[src/rtl/riscv_privileged_pkg.sv]
// rtl/riscv_privileged_pkg.sv - privileged-architecture types shared by the CSR access path
//
// Purpose: CSR command encoding, Zicsr funct3 encoding, the CSR access
// sequencer state type and the illegal-instruction cause value.
package riscv_privileged_pkg;

  localparam int MXLEN = 32;

  typedef logic [11:0] csr_address_t;

  typedef enum logic [1:0] {
    NO_OPERATION = 2'b00,
    READ_ONLY    = 2'b01,
    WRITE_ONLY   = 2'b10,
    READ_WRITE   = 2'b11
  } csr_command_t;

  typedef enum logic [2:0] {
    CSRRW  = 3'b001,
    CSRRS  = 3'b010,
    CSRRC  = 3'b011,
    CSRRWI = 3'b101,
    CSRRSI = 3'b110,
    CSRRCI = 3'b111
  } csr_funct3_t;

  typedef enum logic [2:0] {
    IDLE      = 3'd0,
    READ      = 3'd1,
    READ_WAIT = 3'd2,
    WRITE     = 3'd3,
    RESP      = 3'd4
  } csr_seq_state_t;

  localparam logic [MXLEN-1:0] CAUSE_ILLEGAL_INSTRUCTION = MXLEN'(2);

  // Addresses with [11:10] == 2'b11 are architecturally read-only.
  function automatic logic is_read_only_address(input csr_address_t address);
    return address[11:10] == 2'b11;
  endfunction

endpackage

[src/rtl/csr_rmw_alu.sv]
// rtl/csr_rmw_alu.sv - new CSR value for the write phase of a Zicsr instruction
//
// Purpose: combinational read-modify-write value computation.
// Ports:
//   funct3_i     Zicsr funct3 (bit 2 selects the immediate operand)
//   old_value_i  value read from the CSR
//   rs1_data_i   register operand
//   uimm_i       5-bit zero-extended immediate operand
//   new_value_o  value to write back
module csr_rmw_alu
  import riscv_privileged_pkg::*;
(
  input  logic [2:0]       funct3_i,
  input  logic [MXLEN-1:0] old_value_i,
  input  logic [MXLEN-1:0] rs1_data_i,
  input  logic [4:0]       uimm_i,
  output logic [MXLEN-1:0] new_value_o
);

  logic [MXLEN-1:0] operand;

  always_comb begin
    operand = funct3_i[2] ? {{(MXLEN-5){1'b0}}, uimm_i} : rs1_data_i;
    case (funct3_i)
      CSRRS, CSRRSI: new_value_o = old_value_i | operand;
      CSRRC, CSRRCI: new_value_o = old_value_i & ~operand;
      default:       new_value_o = operand;
    endcase
  end

endmodule

[src/rtl/csr_access_sequencer.sv]
// rtl/csr_access_sequencer.sv - sequences one Zicsr instruction into CSR read and write phases
//
// Purpose: accepts a decoded CSRRW/S/C(I) from execute, reads the CSR,
// writes the updated value, and returns the old value or an
// illegal-instruction exception to writeback.
// Ports:
//   clock_i, reset_ni                 clock, asynchronous active-low reset
//   flush_i                           kills a request still in its read phase
//   req_*                             request from execute (valid/ready)
//   csr_address_o/command_o/write_data_o  CSR file command port
//   csr_read_data_i/read_data_valid_i     CSR file response (data one cycle late)
//   rsp_*                             response to writeback (valid/ready)
module csr_access_sequencer
  import riscv_privileged_pkg::*;
#(
  parameter bit               READ_ONLY_CHECK_EN  = 1'b1,
  parameter logic [MXLEN-1:0] ILLEGAL_INSTR_CAUSE = CAUSE_ILLEGAL_INSTRUCTION
) (
  input  logic               clock_i,
  input  logic               reset_ni,
  input  logic               flush_i,
  input  logic               req_valid_i,
  output logic               req_ready_o,
  input  logic [2:0]         req_funct3_i,
  input  logic [11:0]        req_address_i,
  input  logic [MXLEN-1:0]   req_rs1_data_i,
  input  logic [4:0]         req_uimm_i,
  input  logic               req_rd_zero_i,
  input  logic               req_rs1_zero_i,
  output logic [11:0]        csr_address_o,
  output csr_command_t       csr_command_o,
  output logic [MXLEN-1:0]   csr_write_data_o,
  input  logic [MXLEN-1:0]   csr_read_data_i,
  input  logic               csr_read_data_valid_i,
  output logic               rsp_valid_o,
  input  logic               rsp_ready_i,
  output logic [MXLEN-1:0]   rsp_rd_data_o,
  output logic               rsp_exception_o,
  output logic [MXLEN-1:0]   rsp_exception_cause_o
);

  csr_seq_state_t   state_q, state_d;
  logic [2:0]       funct3_q, funct3_d;
  logic [11:0]      address_q, address_d;
  logic [MXLEN-1:0] rs1_data_q, rs1_data_d;
  logic [4:0]       uimm_q, uimm_d;
  logic             rs1_zero_q, rs1_zero_d;
  logic [MXLEN-1:0] old_value_q, old_value_d;
  logic [MXLEN-1:0] write_data_q, write_data_d;
  logic             exception_q, exception_d;

  logic [2:0]       alu_funct3;
  logic [MXLEN-1:0] alu_old_value, alu_rs1_data, alu_new_value;
  logic [4:0]       alu_uimm;
  logic             req_illegal, req_is_write, latched_is_write;
  logic             req_read_only_fail, latched_read_only_fail;

  // In IDLE the ALU sees the incoming request so the skip-read path can
  // capture its write value at accept; afterwards it sees latched fields
  // and the freshly returned read data.
  always_comb begin
    if (state_q == IDLE) begin
      alu_funct3    = req_funct3_i;
      alu_old_value = '0;
      alu_rs1_data  = req_rs1_data_i;
      alu_uimm      = req_uimm_i;
    end else begin
      alu_funct3    = funct3_q;
      alu_old_value = csr_read_data_i;
      alu_rs1_data  = rs1_data_q;
      alu_uimm      = uimm_q;
    end
  end

  csr_rmw_alu u_rmw_alu (
    .funct3_i    (alu_funct3),
    .old_value_i (alu_old_value),
    .rs1_data_i  (alu_rs1_data),
    .uimm_i      (alu_uimm),
    .new_value_o (alu_new_value)
  );

  assign req_illegal            = req_funct3_i[1:0] == 2'b00;
  assign req_is_write           = req_funct3_i[1:0] == 2'b01;
  assign latched_is_write       = funct3_q[1:0] == 2'b01;
  assign req_read_only_fail     = READ_ONLY_CHECK_EN && is_read_only_address(req_address_i);
  assign latched_read_only_fail = READ_ONLY_CHECK_EN && is_read_only_address(address_q);

  always_comb begin
    state_d       = state_q;
    funct3_d      = funct3_q;
    address_d     = address_q;
    rs1_data_d    = rs1_data_q;
    uimm_d        = uimm_q;
    rs1_zero_d    = rs1_zero_q;
    old_value_d   = old_value_q;
    write_data_d  = write_data_q;
    exception_d   = exception_q;
    req_ready_o   = 1'b0;
    csr_command_o = NO_OPERATION;

    unique case (state_q)
      IDLE: begin
        req_ready_o = 1'b1;
        if (req_valid_i && req_ready_o && !flush_i) begin
          funct3_d     = req_funct3_i;
          address_d    = req_address_i;
          rs1_data_d   = req_rs1_data_i;
          uimm_d       = req_uimm_i;
          rs1_zero_d   = req_rs1_zero_i;
          old_value_d  = '0;
          write_data_d = alu_new_value;
          exception_d  = 1'b0;
          if (req_illegal) begin
            state_d     = RESP;
            exception_d = 1'b1;
          end else if (req_is_write && req_rd_zero_i) begin
            // No read to fall back on, so the read-only check happens here.
            if (req_read_only_fail) begin
              state_d     = RESP;
              exception_d = 1'b1;
            end else begin
              state_d = WRITE;
            end
          end else begin
            state_d = READ;
          end
        end
      end

      READ: begin
        csr_command_o = READ_ONLY;
        if (flush_i) begin
          state_d = IDLE;
        end else if (!csr_read_data_valid_i) begin
          state_d     = RESP;
          exception_d = 1'b1;
        end else begin
          state_d = READ_WAIT;
        end
      end

      READ_WAIT: begin
        if (flush_i) begin
          state_d = IDLE;
        end else begin
          old_value_d  = csr_read_data_i;
          write_data_d = alu_new_value;
          if (!latched_is_write && rs1_zero_q) begin
            state_d = RESP;
          end else if (latched_read_only_fail) begin
            state_d     = RESP;
            exception_d = 1'b1;
          end else begin
            state_d = WRITE;
          end
        end
      end

      WRITE: begin
        // Committed: flush is not honoured from here on.
        csr_command_o = WRITE_ONLY;
        if (!csr_read_data_valid_i) begin
          exception_d = 1'b1;
        end
        state_d = RESP;
      end

      RESP: begin
        if (rsp_ready_i) begin
          state_d = IDLE;
        end
      end

      default: state_d = IDLE;
    endcase
  end

  always_ff @(posedge clock_i or negedge reset_ni) begin
    if (!reset_ni) begin
      state_q      <= IDLE;
      funct3_q     <= '0;
      address_q    <= '0;
      rs1_data_q   <= '0;
      uimm_q       <= '0;
      rs1_zero_q   <= 1'b0;
      old_value_q  <= '0;
      write_data_q <= '0;
      exception_q  <= 1'b0;
    end else begin
      state_q      <= state_d;
      funct3_q     <= funct3_d;
      address_q    <= address_d;
      rs1_data_q   <= rs1_data_d;
      uimm_q       <= uimm_d;
      rs1_zero_q   <= rs1_zero_d;
      old_value_q  <= old_value_d;
      write_data_q <= write_data_d;
      exception_q  <= exception_d;
    end
  end

  assign csr_address_o         = address_q;
  assign csr_write_data_o      = (state_q == WRITE) ? write_data_q : '0;
  assign rsp_valid_o           = state_q == RESP;
  assign rsp_rd_data_o         = (state_q == RESP && !exception_q) ? old_value_q : '0;
  assign rsp_exception_o       = state_q == RESP && exception_q;
  assign rsp_exception_cause_o = rsp_exception_o ? ILLEGAL_INSTR_CAUSE : '0;

endmodule

[config.mk]
export PLATFORM = asap7
export DESIGN_NAME = csr_access_sequencer
export DESIGN_NICKNAME = d
export VERILOG_FILES = /design/src/rtl/riscv_privileged_pkg.sv /design/src/rtl/csr_rmw_alu.sv /design/src/rtl/csr_access_sequencer.sv
export SDC_FILE = /design/constraint.sdc
export NUM_CORES = 1
export LEC_CHECK = 0
export ABC_CLOCK_PERIOD_IN_PS = 400
export BUFFER_PORTS_ARGS = -buffer_cell BUFx4_ASAP7_75t_R
export CAP_MARGIN = 10
export CORE_AREA = 1 1 14.6 14.8
export CORNER = BC
export CTS_CLUSTER_SIZE = 14
export DETAILED_ROUTE_END_ITERATION = 8
export DIE_AREA = 0 0 15.6 15.8
export PLACE_DENSITY = 0.83
export SLEW_MARGIN = 20
export SYNTH_ARGS = -nofsm -noshare
export SYNTH_HDL_FRONTEND = slang
export SYNTH_SLANG_ARGS = --single-unit
[constraint.sdc]
# times in ps, capacitances in fF
create_clock -name clock_i -period 400 [get_ports clock_i]
set_clock_uncertainty 15 [all_clocks]
set_input_delay 80 -clock clock_i [delete_from_list [all_inputs] [get_ports clock_i]]
set_output_delay 80 -clock clock_i [all_outputs]
set_load 2 [all_outputs]
[asap7_excerpts/config.mk]
# Excerpt of asap7/config.mk
# A value set with ?= is a default, which the design's own settings replace.
export DONT_USE_CELLS          = *x1p*_ASAP7* *xp*_ASAP7*
export DONT_USE_CELLS          += SDF* ICG*
export PLACE_DENSITY ?= 0.60
export MIN_ROUTING_LAYER       ?= M2
export MIN_CLK_ROUTING_LAYER   ?= M4
export MAX_ROUTING_LAYER       ?= M7
[asap7_excerpts/tech.lef]
# Excerpt of asap7/lef/asap7_tech_1x_201209.lef
LAYER M1
  TYPE ROUTING ;
  DIRECTION VERTICAL ;
  PITCH 0.036 ;
  WIDTH 0.018 ;
END M1
LAYER M2
  TYPE ROUTING ;
  DIRECTION HORIZONTAL ;
  WIDTH 0.018 ;
  PITCH 0.045 0.036 ;
END M2
LAYER M3
  TYPE ROUTING ;
  DIRECTION VERTICAL ;
  PITCH 0.036 ;
  WIDTH 0.018 ;
END M3
LAYER M4
  TYPE ROUTING ;
  DIRECTION HORIZONTAL ;
  PITCH 0.048 ;
  WIDTH 0.024 ;
END M4
LAYER M5
  TYPE ROUTING ;
  DIRECTION VERTICAL ;
  PITCH 0.048 ;
  WIDTH 0.024 ;
END M5
LAYER M6
  TYPE ROUTING ;
  DIRECTION HORIZONTAL ;
  PITCH 0.064 ;
  WIDTH 0.032 ;
END M6
LAYER M7
  TYPE ROUTING ;
  DIRECTION VERTICAL ;
  PITCH 0.064 ;
  WIDTH 0.032 ;
  TYPE ROUTING ;
  DIRECTION VERTICAL ;
END M7
# Excerpt of asap7/lef/asap7sc7p5t_28_R_1x_220121a.lef
SITE asap7sc7p5t
  CLASS CORE ;
  SIZE 0.054 BY 0.270 ;
END asap7sc7p5t
[asap7_excerpts/setRC.tcl]
# Excerpt of asap7/setRC.tcl
# kohm/um and fF/um, for estimates until the routed wires are extracted.
set_layer_rc -layer M2 -resistance 4.62311E-02 -capacitance 1.84542E-01
set_layer_rc -layer M3 -resistance 3.63251E-02 -capacitance 1.53955E-01
set_layer_rc -layer M4 -resistance 2.03083E-02 -capacitance 1.89434E-01
set_layer_rc -layer M5 -resistance 1.93005E-02 -capacitance 1.71593E-01
set_layer_rc -layer M6 -resistance 1.18619E-02 -capacitance 1.76146E-01
set_layer_rc -layer M7 -resistance 1.25311E-02 -capacitance 1.47030E-01
set_wire_rc -signal -resistance 3.23151E-02 -capacitance 1.73323E-01
set_wire_rc -clock -resistance 5.13971E-02 -capacitance 1.44549E-01
[asap7_excerpts/cells.lib]
/* An excerpt, not the whole library; the values are those that the flow read. It holds, for a
   selection of cell families, the type with the most instances after synthesis of the first run.
   Some cells of the worst setup path after synthesis of the first run are included. Delay tables
   are given for some arcs of that path. Units and nominal conditions, the same in each file, are
   given once. Other cells, attributes and tables are omitted. */
/* asap7/lib/NLDM/asap7sc7p5t_AO_RVT_FF_nldm_211120.lib.gz */
library (asap7sc7p5t_AO_RVT_FF_nldm_211120) {
  delay_model : table_lookup;
  capacitive_load_unit (1,ff);
  leakage_power_unit : "1pW";
  time_unit : "1ps";
  voltage_unit : "1V";
  nom_temperature : 0;
  nom_voltage : 0.77;
  operating_conditions (PVT_0P77V_0C) {
    process : 1;
    temperature : 0;
    voltage : 0.77;
  }
  cell (AO21x1_ASAP7_75t_R) {
    area : 0.08748;
    leakage_power () {
      value : 82.0151;
    }
    pin (Y) {
      direction : output;
      function : "(A1 * A2) + (B)";
      max_capacitance : 46.08;
    }
    pin (A1) {
      direction : input;
      capacitance : 0.620008;
    }
    pin (A2) {
      direction : input;
      capacitance : 0.634173;
    }
    pin (B) {
      direction : input;
      capacitance : 0.634463;
    }
  }
}
/* asap7/lib/NLDM/asap7sc7p5t_INVBUF_RVT_FF_nldm_220122.lib.gz */
library (asap7sc7p5t_INVBUF_RVT_FF_nldm_211120) {
  lu_table_template (delay_template_7x7_x1) {
    variable_1 : input_net_transition;
    variable_2 : total_output_net_capacitance;
  }
  cell (BUFx2_ASAP7_75t_R) {
    area : 0.0729;
    leakage_power () {
      value : 86.9786;
    }
    pin (Y) {
      direction : output;
      function : "A";
      max_capacitance : 92.16;
      timing () {
        related_pin : "A";
        timing_sense : positive_unate;
        timing_type : combinational;
        cell_rise (delay_template_7x7_x1) {
          index_1 ("5, 10, 20, 40, 80, 160, 320");
          index_2 ("1.44, 2.88, 5.76, 11.52, 23.04, 46.08, 92.16");
          values ( \
            "12.833, 15.1458, 19.2469, 27.0069, 42.2618, 72.6543, 133.354", \
            "14.375, 16.6819, 20.7855, 28.5441, 43.7948, 74.1835, 134.892", \
            "17.1077, 19.4002, 23.4934, 31.2509, 46.5124, 76.8973, 137.61", \
            "20.8177, 23.184, 27.2907, 35.1222, 50.3904, 80.7705, 141.482", \
            "25.6039, 28.1015, 32.3042, 40.0777, 55.4388, 85.8452, 146.558", \
            "31.6728, 34.398, 38.8072, 46.5747, 61.8341, 92.0182, 152.527", \
            "38.4882, 41.6179, 46.4592, 54.3858, 69.8277, 100.137, 160.306" \
          );
        }
      }
    }
    pin (A) {
      direction : input;
      capacitance : 0.577042;
    }
  }
  cell (INVx1_ASAP7_75t_R) {
    area : 0.04374;
    leakage_power () {
      value : 32.6162;
    }
    pin (Y) {
      direction : output;
      function : "!A";
      max_capacitance : 46.08;
      timing () {
        related_pin : "A";
        timing_sense : negative_unate;
        timing_type : combinational;
        cell_rise (delay_template_7x7_x1) {
          index_1 ("5, 10, 20, 40, 80, 160, 320");
          index_2 ("0.72, 1.44, 2.88, 5.76, 11.52, 23.04, 46.08");
          values ( \
            "5.14806, 7.10554, 10.9386, 18.4988, 33.611, 63.8098, 124.057", \
            "6.61307, 8.77241, 12.5882, 20.1878, 35.2695, 65.3812, 125.717", \
            "8.68634, 11.5546, 16.0743, 23.6779, 38.7117, 68.7532, 129.057", \
            "11.5826, 15.3862, 21.4407, 30.6086, 45.8807, 76.0423, 136.01", \
            "15.5679, 20.7902, 28.861, 41.2033, 59.6935, 89.9615, 149.886", \
            "21.3729, 28.3053, 39.0587, 55.8996, 80.5968, 117.616, 178.899", \
            "30.1036, 39.2435, 53.6985, 75.924, 109.691, 159.007, 233.942" \
          );
        }
      }
    }
    pin (A) {
      direction : input;
      capacitance : 0.683716;
    }
  }
}
/* asap7/lib/NLDM/asap7sc7p5t_SIMPLE_RVT_FF_nldm_211120.lib.gz */
library (asap7sc7p5t_SIMPLE_RVT_FF_nldm_250407) {
  cell (NOR2x1_ASAP7_75t_R) {
    area : 0.08748;
    cell_leakage_power : 45.8729;
    leakage_power () {
      value : 45.8729;
    }
    pin (Y) {
      direction : output;
      function : "(!A * !B)";
      max_capacitance : 46.08;
    }
    pin (A) {
      direction : input;
      capacitance : 1.08944;
    }
    pin (B) {
      direction : input;
      capacitance : 1.10419;
    }
  }
}
/* asap7/lib/NLDM/asap7sc7p5t_SEQ_RVT_FF_nldm_220123.lib */
library (asap7sc7p5t_SEQ_RVT_FF_nldm_220123) {
  cell (DFFASRHQNx1_ASAP7_75t_R) {
    area : 0.37908;
    leakage_power () {
      value : 190.671;
    }
    pin (QN) {
      direction : output;
      function : "IQN";
      max_capacitance : 46.08;
    }
    pin (CLK) {
      direction : input;
      capacitance : 0.503152;
    }
    pin (D) {
      direction : input;
      capacitance : 0.623429;
    }
    pin (RESETN) {
      direction : input;
      capacitance : 0.802909;
    }
    pin (SETN) {
      direction : input;
      capacitance : 1.16446;
    }
    ff (IQN,IQNN) {
      clear : "!SETN";
      clocked_on : "CLK";
      next_state : "!D";
      preset : "!RESETN";
    }
  }
}
# The excerpt's cells in the synthesized netlist of the first run

Cells by type:

| cell type        | number | total area (um^2) |
|---|---|---|
| DFFASRHQNx1      | 121    | 45.869 |
| NOR2x1           | 104    | 9.098 |
| INVx1            | 86     | 3.762 |
| BUFx2            | 74     | 5.395 |
| AO21x1           | 73     | 6.386 |
| other types (22) | 272    | 29.233 |
| all cells        | 730    | 99.742 |

# Cell delays on the worst setup path before layout of the first run

No wires, ideal clock.

Kind: register to output
Launch clock arrival: 0.0 ps

Arc by arc:

| cell type   | pins      | edges        | slew at the input (ps) | fanout | load capacitance (fF) | cell delay (ps) | output arrival (ps) |
|---|---|---|---|---|---|---|---|
| DFFASRHQNx1 | CLK to QN | rise to rise | 0.0                    | 2      | 3.51                  | 46.9            | 46.9 |
| BUFx3       | A to Y    | rise to rise | 31.0                   | 10     | 7.92                  | 24.4            | 71.3 |
| NAND2x1     | B to Y    | rise to fall | 19.4                   | 2      | 1.65                  | 10.4            | 81.7 |
| OR2x2       | B to Y    | fall to fall | 13.5                   | 3      | 2.43                  | 20.5            | 102.2 |
| INVx1       | A to Y    | fall to rise | 10.5                   | 7      | 4.15                  | 16.1            | 118.3 |
| BUFx2       | A to Y    | rise to rise | 26.7                   | 10     | 7.81                  | 27.5            | 145.8 |
| AND3x1      | C to Y    | rise to rise | 26.3                   | 1      | 2.00                  | 23.9            | 169.8 |

Data arrival time: 169.8 ps
Data required time: 305.0 ps
Setup slack: 135.2 ps

==> impl_metrics.env, run 1 <==
export IMPL_status="complete, no violations"
export IMPL_antennaDiodeCount=0
export IMPL_wl_m4_um=294
export IMPL_async_flop_share=1.00
export IMPL_cts_buffer_depth=2
export IMPL_wl_per_cell_um=2.10
export IMPL_place_congestion=0.553
export IMPL_grt_pass1_vias=7306
export IMPL_ys_ff_latch=121
export IMPL_cp_slowest_cell="DFFASRHQNx1"
export IMPL_syn_area_sq_um=99.7
export IMPL_drc=0
export IMPL_avgSynthCellArea_sq_um=0.137
export IMPL_io_pins=205
export IMPL_cp_end_kind="output pin"
export IMPL_ys_flop_type="DFFASRHQNx1"
export IMPL_die_y_um=15.8
export IMPL_drive_above_1_share=0.273
export IMPL_cts_setup_buffers=0
export IMPL_max_stage_delay_ps=73
export IMPL_num_rows=50
export IMPL_max_freq_ghz=2.83
export IMPL_initial_utilization=0.545
export IMPL_cts_htree_levels=4
export IMPL_critPathBufInv=3
export IMPL_cts_tree="done"
export IMPL_cp_data_arrival_time_ps=258
export IMPL_cts_buffers_inserted=17
export IMPL_hpwl_um=1630
export IMPL_hp_class="input port to asynchronous set/reset pin"
export IMPL_crit_chain="NAND2x1 > OR2x2 > INVx1 > BUFx3 > AND3x1 > BUFx4"
export IMPL_ir_worst_vdd_mv=7.05
export IMPL_drt_pass1_iterations=4
export IMPL_path_clk_slew_ps=12
export IMPL_post_cts_resized=0
export IMPL_synthDistinctLibCells=27
export IMPL_yosysMostFrequentCell="DFFASRHQNx1"
export IMPL_finalSetupViolCount=0
export IMPL_track_usage=0.117
export IMPL_p_leak_nw=62.6
export IMPL_rsz0062_at_grt="no"
export IMPL_wl_m2_um=799
export IMPL_synth_cells=730
export IMPL_grt_max_degree=72
export IMPL_core_area_sq_um=183
export IMPL_ant_nets=0
export IMPL_tightestPinTransition_ps=137
export IMPL_grt_pass1_wl_um=3660
export IMPL_p_per_area_nw_per_um2=19800
export IMPL_port_buffers=173
export IMPL_m3_length_um=1100
export IMPL_whs_ps=18.5
export IMPL_worstPathMaxFanout=16
export IMPL_synth_seq_area_share=0.460
export IMPL_postCtsHoldBufs=0
export IMPL_post_route_period_util=0.882
export IMPL_hold_viol_final=0
export IMPL_fin_crit_ps=353
export IMPL_drt_iter0_drc=211
export IMPL_required_ps=305
export IMPL_dieArea_sq_um=246
export IMPL_cts_root_buffer="BUFx4"
export IMPL_drt_wl_total_um=2340
export IMPL_avgViaCountPerCell=7.01
export IMPL_critPathTopFamily="flip-flops"
export IMPL_synth_warnings=1
export IMPL_criticalPathCategory="register to output pin"
export IMPL_area_delta_synth_final_pct=27.6
export IMPL_synth_top_cell_by_area="DFFASRHQNx1"
export IMPL_max_cap_violations=0
export IMPL_clock_sinks=121
export IMPL_slew_viol_final=0
export IMPL_total_power_mw=2.52
export IMPL_finalNetCount=1090
export IMPL_grt_overflow_total=0
export IMPL_synth_top_cells_by_area="DFFASRHQNx1, NOR2x1, AO21x1"
export IMPL_synthTopCellsByCount="DFFASRHQNx1, NOR2x1, INVx1"
export IMPL_dieWidth_um=15.6
export IMPL_worstSetupStartpointType="register"
export IMPL_clk_latency_ps=61
export IMPL_max_slew_margin=0.573
export IMPL_synth_top_area_frac=0.460
export IMPL_fin_tns_setup_ps=0
export IMPL_vias=7779
-- state kept, by name, indices dropped and copies added (netlist names) --
| name | flops |
|---|---|
| rs1_data_q | 32 |
| old_value_q | 32 |
| write_data_q | 32 |
| funct3_q | 3 |
| csr_address_o | 12 |
| rs1_zero_q | 1 |
| state_q | 3 |
| uimm_q | 5 |
| exception_q | 1 |
-- metal layers --
metal  part of all wire  vias to the layer above  global-route usage
M2                 0.34                     4137               0.259
M3                 0.47                      641               0.230
M6                    0                        0                   0
M5                0.061                        2              0.0475
M1                    -                     2854                   -
M4                 0.13                      145              0.0388
M7                    0                        -                   0
-- cells in the final DEF, fill, tap and decap left out, types with 16 or more instances in the layout --
cell type | netlist | final
OA211x2 | 34 | 34
DFFASRHQNx1 | 121 | 121
BUFx4 | 0 | 174
AO21x1 | 73 | 73
INVx1 | 86 | 86
TIEHIx1 | 1 | 121
AND5x1 | 25 | 25
AND3x1 | 43 | 42
TIELOx1 | 1 | 31
AO22x1 | 32 | 32
OR3x1 | 31 | 31
AO221x1 | 25 | 25
NAND2x1 | 30 | 30
NOR2x1 | 104 | 104
BUFx10 | 0 | 16
-- logic make-up after synthesis --
family | after synthesis | synth area share
AO/OA/AOI/OAI | 180 | 0.202
AND/OR/NAND/NOR | 248 | 0.227
buffers and inverters | 179 | 0.111
other | 2 | 0.000877
flip-flops | 121 | 0.460
-- worst paths after layout --
check,startpoint,to,slack (ps),depth (start not counted)
min reg2reg,old_value_q[27]$_DFFE_PN0P_,old_value_q[27]$_DFFE_PN0P_,33,2
max,state_q[1]$_DFFE_PN0P_,rsp_rd_data_o[13],47,6
max reg2reg,state_q[1]$_DFFE_PN0P_,rs1_data_q[15]$_DFFE_PN0P_,88,6
min in group clock_i,req_address_i[2],csr_address_o[2]$_DFFE_PN0P_,21,2
max in group asynchronous,reset_ni,write_data_q[3]$_DFFE_PN0P_,267,2
min,reset_ni,csr_address_o[8]$_DFFE_PN0P_,19,1
-- final cells by class --
| cell class | instances | area, sq um |
|---|---|---|
| Inverter | 87 | 3.82 |
| Clock buffer | 28 | 5.54 |
| Fill cell | 959 | 55.7 |
| Sequential cell | 121 | 45.9 |
| Clock inverter | 3 | 0.219 |
| Tie cell | 152 | 6.65 |
| Tap cell | 100 | 2.92 |
| Multi-Input combinational cell | 428 | 42.8 |
| Timing Repair Buffer | 191 | 19.5 |
-- per-stage QoR --
stage	util	instances	setup WS [ps]	instance area [sq um]
3_3_place_gp	0.664	1078	97.1	121
5_1_grt	0.696	1110	39.1	127
2_1_floorplan	-	880	135	106
6_report	0.696	1110	47.0	127
3_5_place_dp	0.664	1078	91.4	121
4_1_cts	0.695	1109	48.6	127
-- report_power, final --
group,switching (mW),internal (mW),total [mW]
sequential,0.178,0.683,0.860
clock,0.188,0.387,0.575
combinational,0.567,0.521,1.09
total,0.932,1.59,2.52
-- worst reg2reg max path, stage delays in order, from the launching register on --
cell and delay (ps):
DFFASRHQNx1 73, NAND3x2 28, INVx2 39, AND3x2 68, BUFx6f 43, NOR2x1 19
AO21x1 13
Note: power is estimated with default switching activity, not from simulation.
==> inputs of run 2 (changes only) <==
--- a/config.mk
+++ b/config.mk
@@ -5,15 +5,15 @@
 export SDC_FILE = /design/constraint.sdc
 export NUM_CORES = 1
 export LEC_CHECK = 0
-export ABC_CLOCK_PERIOD_IN_PS = 400
+export ABC_CLOCK_PERIOD_IN_PS = 379
 export BUFFER_PORTS_ARGS = -buffer_cell BUFx4_ASAP7_75t_R
 export CAP_MARGIN = 10
-export CORE_AREA = 1 1 14.6 14.8
+export CORE_AREA = 1 1 14.7 14.9
 export CORNER = BC
 export CTS_CLUSTER_SIZE = 14
 export DETAILED_ROUTE_END_ITERATION = 8
-export DIE_AREA = 0 0 15.6 15.8
-export PLACE_DENSITY = 0.83
+export DIE_AREA = 0 0 15.7 15.9
+export PLACE_DENSITY = 0.82
 export SLEW_MARGIN = 20
 export SYNTH_ARGS = -nofsm -noshare
 export SYNTH_HDL_FRONTEND = slang
==> constraint.sdc (replaced) <==
# times in ps, capacitances in fF
create_clock -name clock_i -period 379 [get_ports clock_i]
set_clock_uncertainty 15 [all_clocks]
set_input_delay 75.8 -clock clock_i [delete_from_list [all_inputs] [get_ports clock_i]]
set_output_delay 75.8 -clock clock_i [all_outputs]
set_load 2 [all_outputs]
==> impl_metrics.env, run 2 (synthesized netlist as in run 1, its figures left out) <==
export IMPL_antennaDiodeCount=0
export IMPL_path_clk_slew_ps=12
export IMPL_hold_viol_final=0
export IMPL_port_buffers=173
export IMPL_p_leak_nw=62.7
export IMPL_fin_crit_ps=369
export IMPL_postCtsHoldBufs=0
export IMPL_whs_path_depth=2
export IMPL_place_area_sq_um=121
export IMPL_top_usage_layer="M2"
export IMPL_rsz0062_at_grt="no"
export IMPL_area_delta_synth_final_pct=27.7
export IMPL_core_area_sq_um=188
export IMPL_use_m2=0.242
export IMPL_layout_common_cells="BUFx4, DFFASRHQNx1, TIEHIx1, NOR2x1, INVx1"
export IMPL_max_slew_margin=0.414
export IMPL_cts_root_buffer="BUFx4"
export IMPL_tightestPinTransition_ps=187
export IMPL_largestRegisters="old_value_q (32), rs1_data_q (32), write_data_q (32)"
export IMPL_cts_tree="done"
export IMPL_p_per_area_nw_per_um2=20600
export IMPL_ir_worst_vdd_mv=7.31
export IMPL_drt_iter0_drc=149
export IMPL_track_usage=0.112
export IMPL_wl_per_cell_um=2.06
export IMPL_layout_commonest_cell="BUFx4"
export IMPL_reg2reg_depth=8
export IMPL_finalSetupViolCount=0
export IMPL_status="complete, no violations"
export IMPL_avgViaCountPerCell=6.91
export IMPL_io_pins=205
export IMPL_die_y_um=15.9
export IMPL_dieArea_sq_um=250
export IMPL_hpwl_um=1600
export IMPL_grt_pass1_wl_um=3550
export IMPL_slew_viol_final=0
export IMPL_cts_buffers_inserted=17
export IMPL_hold_path_startpoint="csr_read_data_i[5]"
export IMPL_cp_end_kind="output pin"
export IMPL_crit_start="state_q[0]$_DFFE_PN0P_"
export IMPL_grt_use_m4=0.0407
export IMPL_drc=0
export IMPL_crit_chain="NAND2x1 > OR2x2 > INVx1 > BUFx3 > AND3x1 > BUFx4"
export IMPL_clock_sinks=121
export IMPL_max_cap_violations=0
export IMPL_cts_buffer_depth=2
export IMPL_vias=7721
export IMPL_criticalPathCategory="register to output pin"
export IMPL_place_congestion=0.560
export IMPL_clk_latency_ps=62
export IMPL_required_ps=288
export IMPL_fin_tns_setup_ps=0
export IMPL_max_stage_delay_ps=65
export IMPL_grt_max_degree=77
export IMPL_drive_above_1_share=0.277
export IMPL_post_route_period_util=0.973
export IMPL_finalNetCount=1094
export IMPL_ant_nets=0
export IMPL_grt_pass1_vias=7140
export IMPL_fin_area_sq_um=127
export IMPL_drt_pass1_iterations=4
export IMPL_initial_utilization=0.530
export IMPL_grt_use_m3=0.224
export IMPL_r2r_start="state_q[1]$_DFFE_PN0P_"
export IMPL_cp_slowest_cell="DFFASRHQNx1"
export IMPL_worstPathMaxFanout=31
export IMPL_n_fill_cell=1048
export IMPL_hp_class="input port to register"
export IMPL_post_cts_resized=0
export IMPL_dieWidth_um=15.7
export IMPL_cp_data_arrival_time_ps=278
export IMPL_worstSetupStartpointType="register"
export IMPL_cts_htree_levels=4
export IMPL_drt_wl_total_um=2300
export IMPL_grt_overflow_total=0
export IMPL_max_freq_ghz=2.71
export IMPL_num_rows=51
==> run 2: report_power, final <==
part / leakage, nW / total [mW] / internal [mW] / switching, mW
combinational: 44.4 / 1.16 / 0.554 / 0.604
clock: 4.96 / 0.569 / 0.358 / 0.211
sequential: 13.3 / 0.898 / 0.721 / 0.177
==> run 2: layer usage <==
layer | part of all wire | vias up | wire (um)
M1 | - | 2863 | -
M2 | 0.33 | 4135 | 748
M3 | 0.48 | 579 | 1110
M4 | 0.13 | 140 | 290
M5 | 0.063 | 2 | 144
M6 | 0 | 2 | 0
M7 | 0 | - | 0
==> run 2: layout make-up <==
| type | count | area, sq um | share of cell area |
|---|---|---|---|
| clock buffer | 24 | 4.72 | 0.0371 |
| multi-input combinational | 428 | 42.8 | 0.336 |
| inverter | 87 | 3.82 | 0.0300 |
| sequential | 121 | 45.9 | 0.360 |
| tap | 102 | 2.97 | 0.0234 |
| timing repair buffer | 195 | 19.9 | 0.156 |
| tie | 152 | 6.65 | 0.0522 |
| clock inverter | 8 | 0.671 | 0.00527 |
==> run 2: path summary, 6_finish.rpt <==
kind	end	slack, ps
max	rsp_rd_data_o[7]	10
min reg2reg	old_value_q[29]$_DFFE_PN0P_	33
min	old_value_q[5]$_DFFE_PN0P_	16
min in group asynchronous	csr_address_o[2]$_DFFE_PN0P_	18
max reg2reg	write_data_q[19]$_DFFE_PN0P_	78
max in group asynchronous	rs1_data_q[8]$_DFFE_PN0P_	251
==> run 2: what timing repair did <==
action                                  CTS  global route
setup buffers                             0             4
hold endpoints to repair                  0             0
endpoints found under the setup margin    0            15
==> run 2: critical path, delay by kind of cell (launching register included) <==
kind                   cells  cell delay (ps)
buffers and inverters      3               59
flip-flops                 1               65
AND/OR/NAND/NOR            3               70
==> run 2: stage by stage <==
step / hold WS [ps] / total power [mW] / setup WS (ps) / util / std cells
after CTS: 15.3 / 2.61 / 6.95 / 0.674 / 1112
after global placement: 32.7 / 2.03 / 75.1 / 0.646 / 1080
final: 16.3 / 2.63 / 10.2 / 0.677 / 1117
after floorplan: 31.5 / 1.89 / 118 / - / 880
after global routing: 13.3 / 2.71 / 3.61 / 0.677 / 1117
after detailed placement: 32.6 / 2.05 / 70.4 / 0.646 / 1080
==> inputs of run 3 (changes only) <==
--- a/config.mk
+++ b/config.mk
@@ -14,6 +14,7 @@
 export DETAILED_ROUTE_END_ITERATION = 8
 export DIE_AREA = 0 0 15.7 15.9
 export PLACE_DENSITY = 0.82
+export RECOVER_POWER = 25
 export SLEW_MARGIN = 20
 export SYNTH_ARGS = -nofsm -noshare
 export SYNTH_HDL_FRONTEND = slang
==> impl_metrics.env, run 3 (synthesized netlist as in run 1, its figures left out) <==
export IMPL_drt_wl_total_um=2300
export IMPL_clock_sinks=121
export IMPL_finalNetCount=1094
export IMPL_fin_tns_setup_ps=0
export IMPL_grt_pass1_vias=7140
export IMPL_drc=0
export IMPL_rsz0062_at_grt="no"
export IMPL_clk_latency_ps=62
export IMPL_p_leak_nw=62.5
export IMPL_port_buffers=173
export IMPL_largestRegisters="old_value_q (32), rs1_data_q (32), write_data_q (32)"
export IMPL_wl_m4_um=289
export IMPL_fin_crit_ps=368
export IMPL_hold_path_startpoint="csr_read_data_i[5]"
export IMPL_holdPathEnd="old_value_q[5]$_DFFE_PN0P_"
export IMPL_crit_cells=6
export IMPL_worstSetupStartpointType="register"
export IMPL_layout_commonest_cell="BUFx4"
export IMPL_reg2reg_slack_ps=80
export IMPL_max_freq_ghz=2.72
export IMPL_post_cts_resized=0
export IMPL_whs_path_depth=2
export IMPL_hpwl_um=1600
export IMPL_io_pins=205
export IMPL_ant_nets=0
export IMPL_cts_htree_levels=4
export IMPL_critPathTopFamily="simple AND/OR/NAND/NOR gates"
export IMPL_n_fill_cell=1052
export IMPL_worstPathMaxFanout=31
export IMPL_dieArea_sq_um=250
export IMPL_cts_tree="done"
export IMPL_ir_worst_vdd_mv=7.38
export IMPL_drt_pass1_iterations=4
export IMPL_m3_length_um=1120
export IMPL_criticalPathCategory="register to output pin"
export IMPL_critPathBufInv=3
export IMPL_reg2reg_depth=8
export IMPL_hold_viol_final=0
export IMPL_post_route_period_util=0.970
export IMPL_tightestPinTransition_ps=281
export IMPL_required_ps=288
export IMPL_grt_max_degree=77
export IMPL_place_inst=1080
export IMPL_place_congestion=0.560
export IMPL_final_cells=1117
export IMPL_initial_utilization=0.530
export IMPL_cp_data_arrival_time_ps=277
export IMPL_grt_overflow_total=0
export IMPL_r2r_start="state_q[1]$_DFFE_PN0P_"
export IMPL_cp_end_kind="output pin"
export IMPL_avgViaCountPerCell=6.92
export IMPL_slew_viol_final=0
export IMPL_core_area_sq_um=188
export IMPL_die_y_um=15.9
export IMPL_status="complete, no violations"
export IMPL_max_cap_violations=0
export IMPL_p_per_area_nw_per_um2=20600
export IMPL_max_slew_margin=0.121
export IMPL_cts_root_buffer="BUFx4"
export IMPL_area_delta_synth_final_pct=27.6
export IMPL_layout_common_cells="BUFx4, DFFASRHQNx1, TIEHIx1, NOR2x1, INVx1"
export IMPL_cts_buffer_depth=2
export IMPL_track_usage=0.112
export IMPL_drive_above_1_share=0.277
export IMPL_wl_m2_um=747
export IMPL_antennaDiodeCount=0
export IMPL_fin_area_sq_um=127
export IMPL_drt_iter0_drc=156
export IMPL_dieWidth_um=15.7
export IMPL_grt_pass1_wl_um=3550
export IMPL_cp_slowest_cell="DFFASRHQNx1"
export IMPL_crit_chain="NAND2x1 > OR2x2 > INVx1 > BUFx3 > AND3x1 > BUFx4"
export IMPL_vias=7729
export IMPL_place_area_sq_um=121
export IMPL_crit_reg2reg_capture="write_data_q[19]$_DFFE_PN0P_"
export IMPL_hp_class="input port to register"
export IMPL_finalSetupViolCount=0
export IMPL_num_rows=51
export IMPL_path_clk_slew_ps=12
export IMPL_max_stage_delay_ps=64
export IMPL_wl_per_cell_um=2.06
export IMPL_cts_buffers_inserted=17
[run 3: cell count changes in the layout (fill, tap and decap cells not counted)]
cell	before	now
BUFx2	1	4
BUFx3	17	16
BUFx4	174	173
BUFx6f	5	4
[run 3: cell type report]
| type | count | area, sq um | area share |
|---|---|---|---|
| Sequential cell | 121 | 45.9 | 0.360 |
| Multi-Input combinational cell | 428 | 42.8 | 0.336 |
| Timing Repair Buffer | 195 | 19.8 | 0.155 |
| Tie cell | 152 | 6.65 | 0.0523 |
| Clock buffer | 24 | 4.72 | 0.0371 |
| Inverter | 87 | 3.82 | 0.0300 |
| Tap cell | 102 | 2.97 | 0.0234 |
| Clock inverter | 8 | 0.671 | 0.00527 |
[run 3: how the worst max path moves through the flow]
stage	endpoint	slack [ps]	start
global route	rsp_rd_data_o[9]	4	state_q[0]$_DFFE_PN0P_
floorplan	rsp_rd_data_o[22]	118	state_q[1]$_DFFE_PN0P_
finish	rsp_rd_data_o[7]	11	state_q[0]$_DFFE_PN0P_
detailed placement	write_data_q[19]$_DFFE_PN0P_	70	state_q[1]$_DFFE_PN0P_
CTS	rsp_rd_data_o[5]	7	state_q[1]$_DFFE_PN0P_
global placement	write_data_q[18]$_DFFE_PN0P_	75	state_q[1]$_DFFE_PN0P_
[run 3: routing by layer]
layer  up-vias  part of all wire  GRT usage
M4         149              0.13     0.0407
M2        4131              0.32      0.242
M1        2863                 -          -
M7           -                 0          0
M3         582              0.48      0.224
M5           2             0.064     0.0453
M6           2                 0          0
[run 3: what timing repair did]
| item | in CTS | in global routing |
|---|---|---|
| setup buffers | 0 | 4 |
| endpoints found under the setup margin | 0 | 15 |
| hold buffers | 0 | 0 |
[run 3: power breakdown]
group / leakage, nW / internal (mW) / switching [mW]
logic: 44.3 / 0.554 / 0.605
registers: 13.3 / 0.721 / 0.178
clock network: 4.96 / 0.358 / 0.211
[run 3: per-stage QoR]
stage	power (mW)	utilization	setup slack [ps]	hold slack, ps
floorplan	1.89	-	118	31.5
global placement	2.03	0.646	75.1	32.7
detailed placement	2.05	0.646	70.4	32.6
CTS	2.61	0.674	6.95	15.3
global route	2.71	0.676	3.61	13.3
finish	2.63	0.676	11.4	16.5
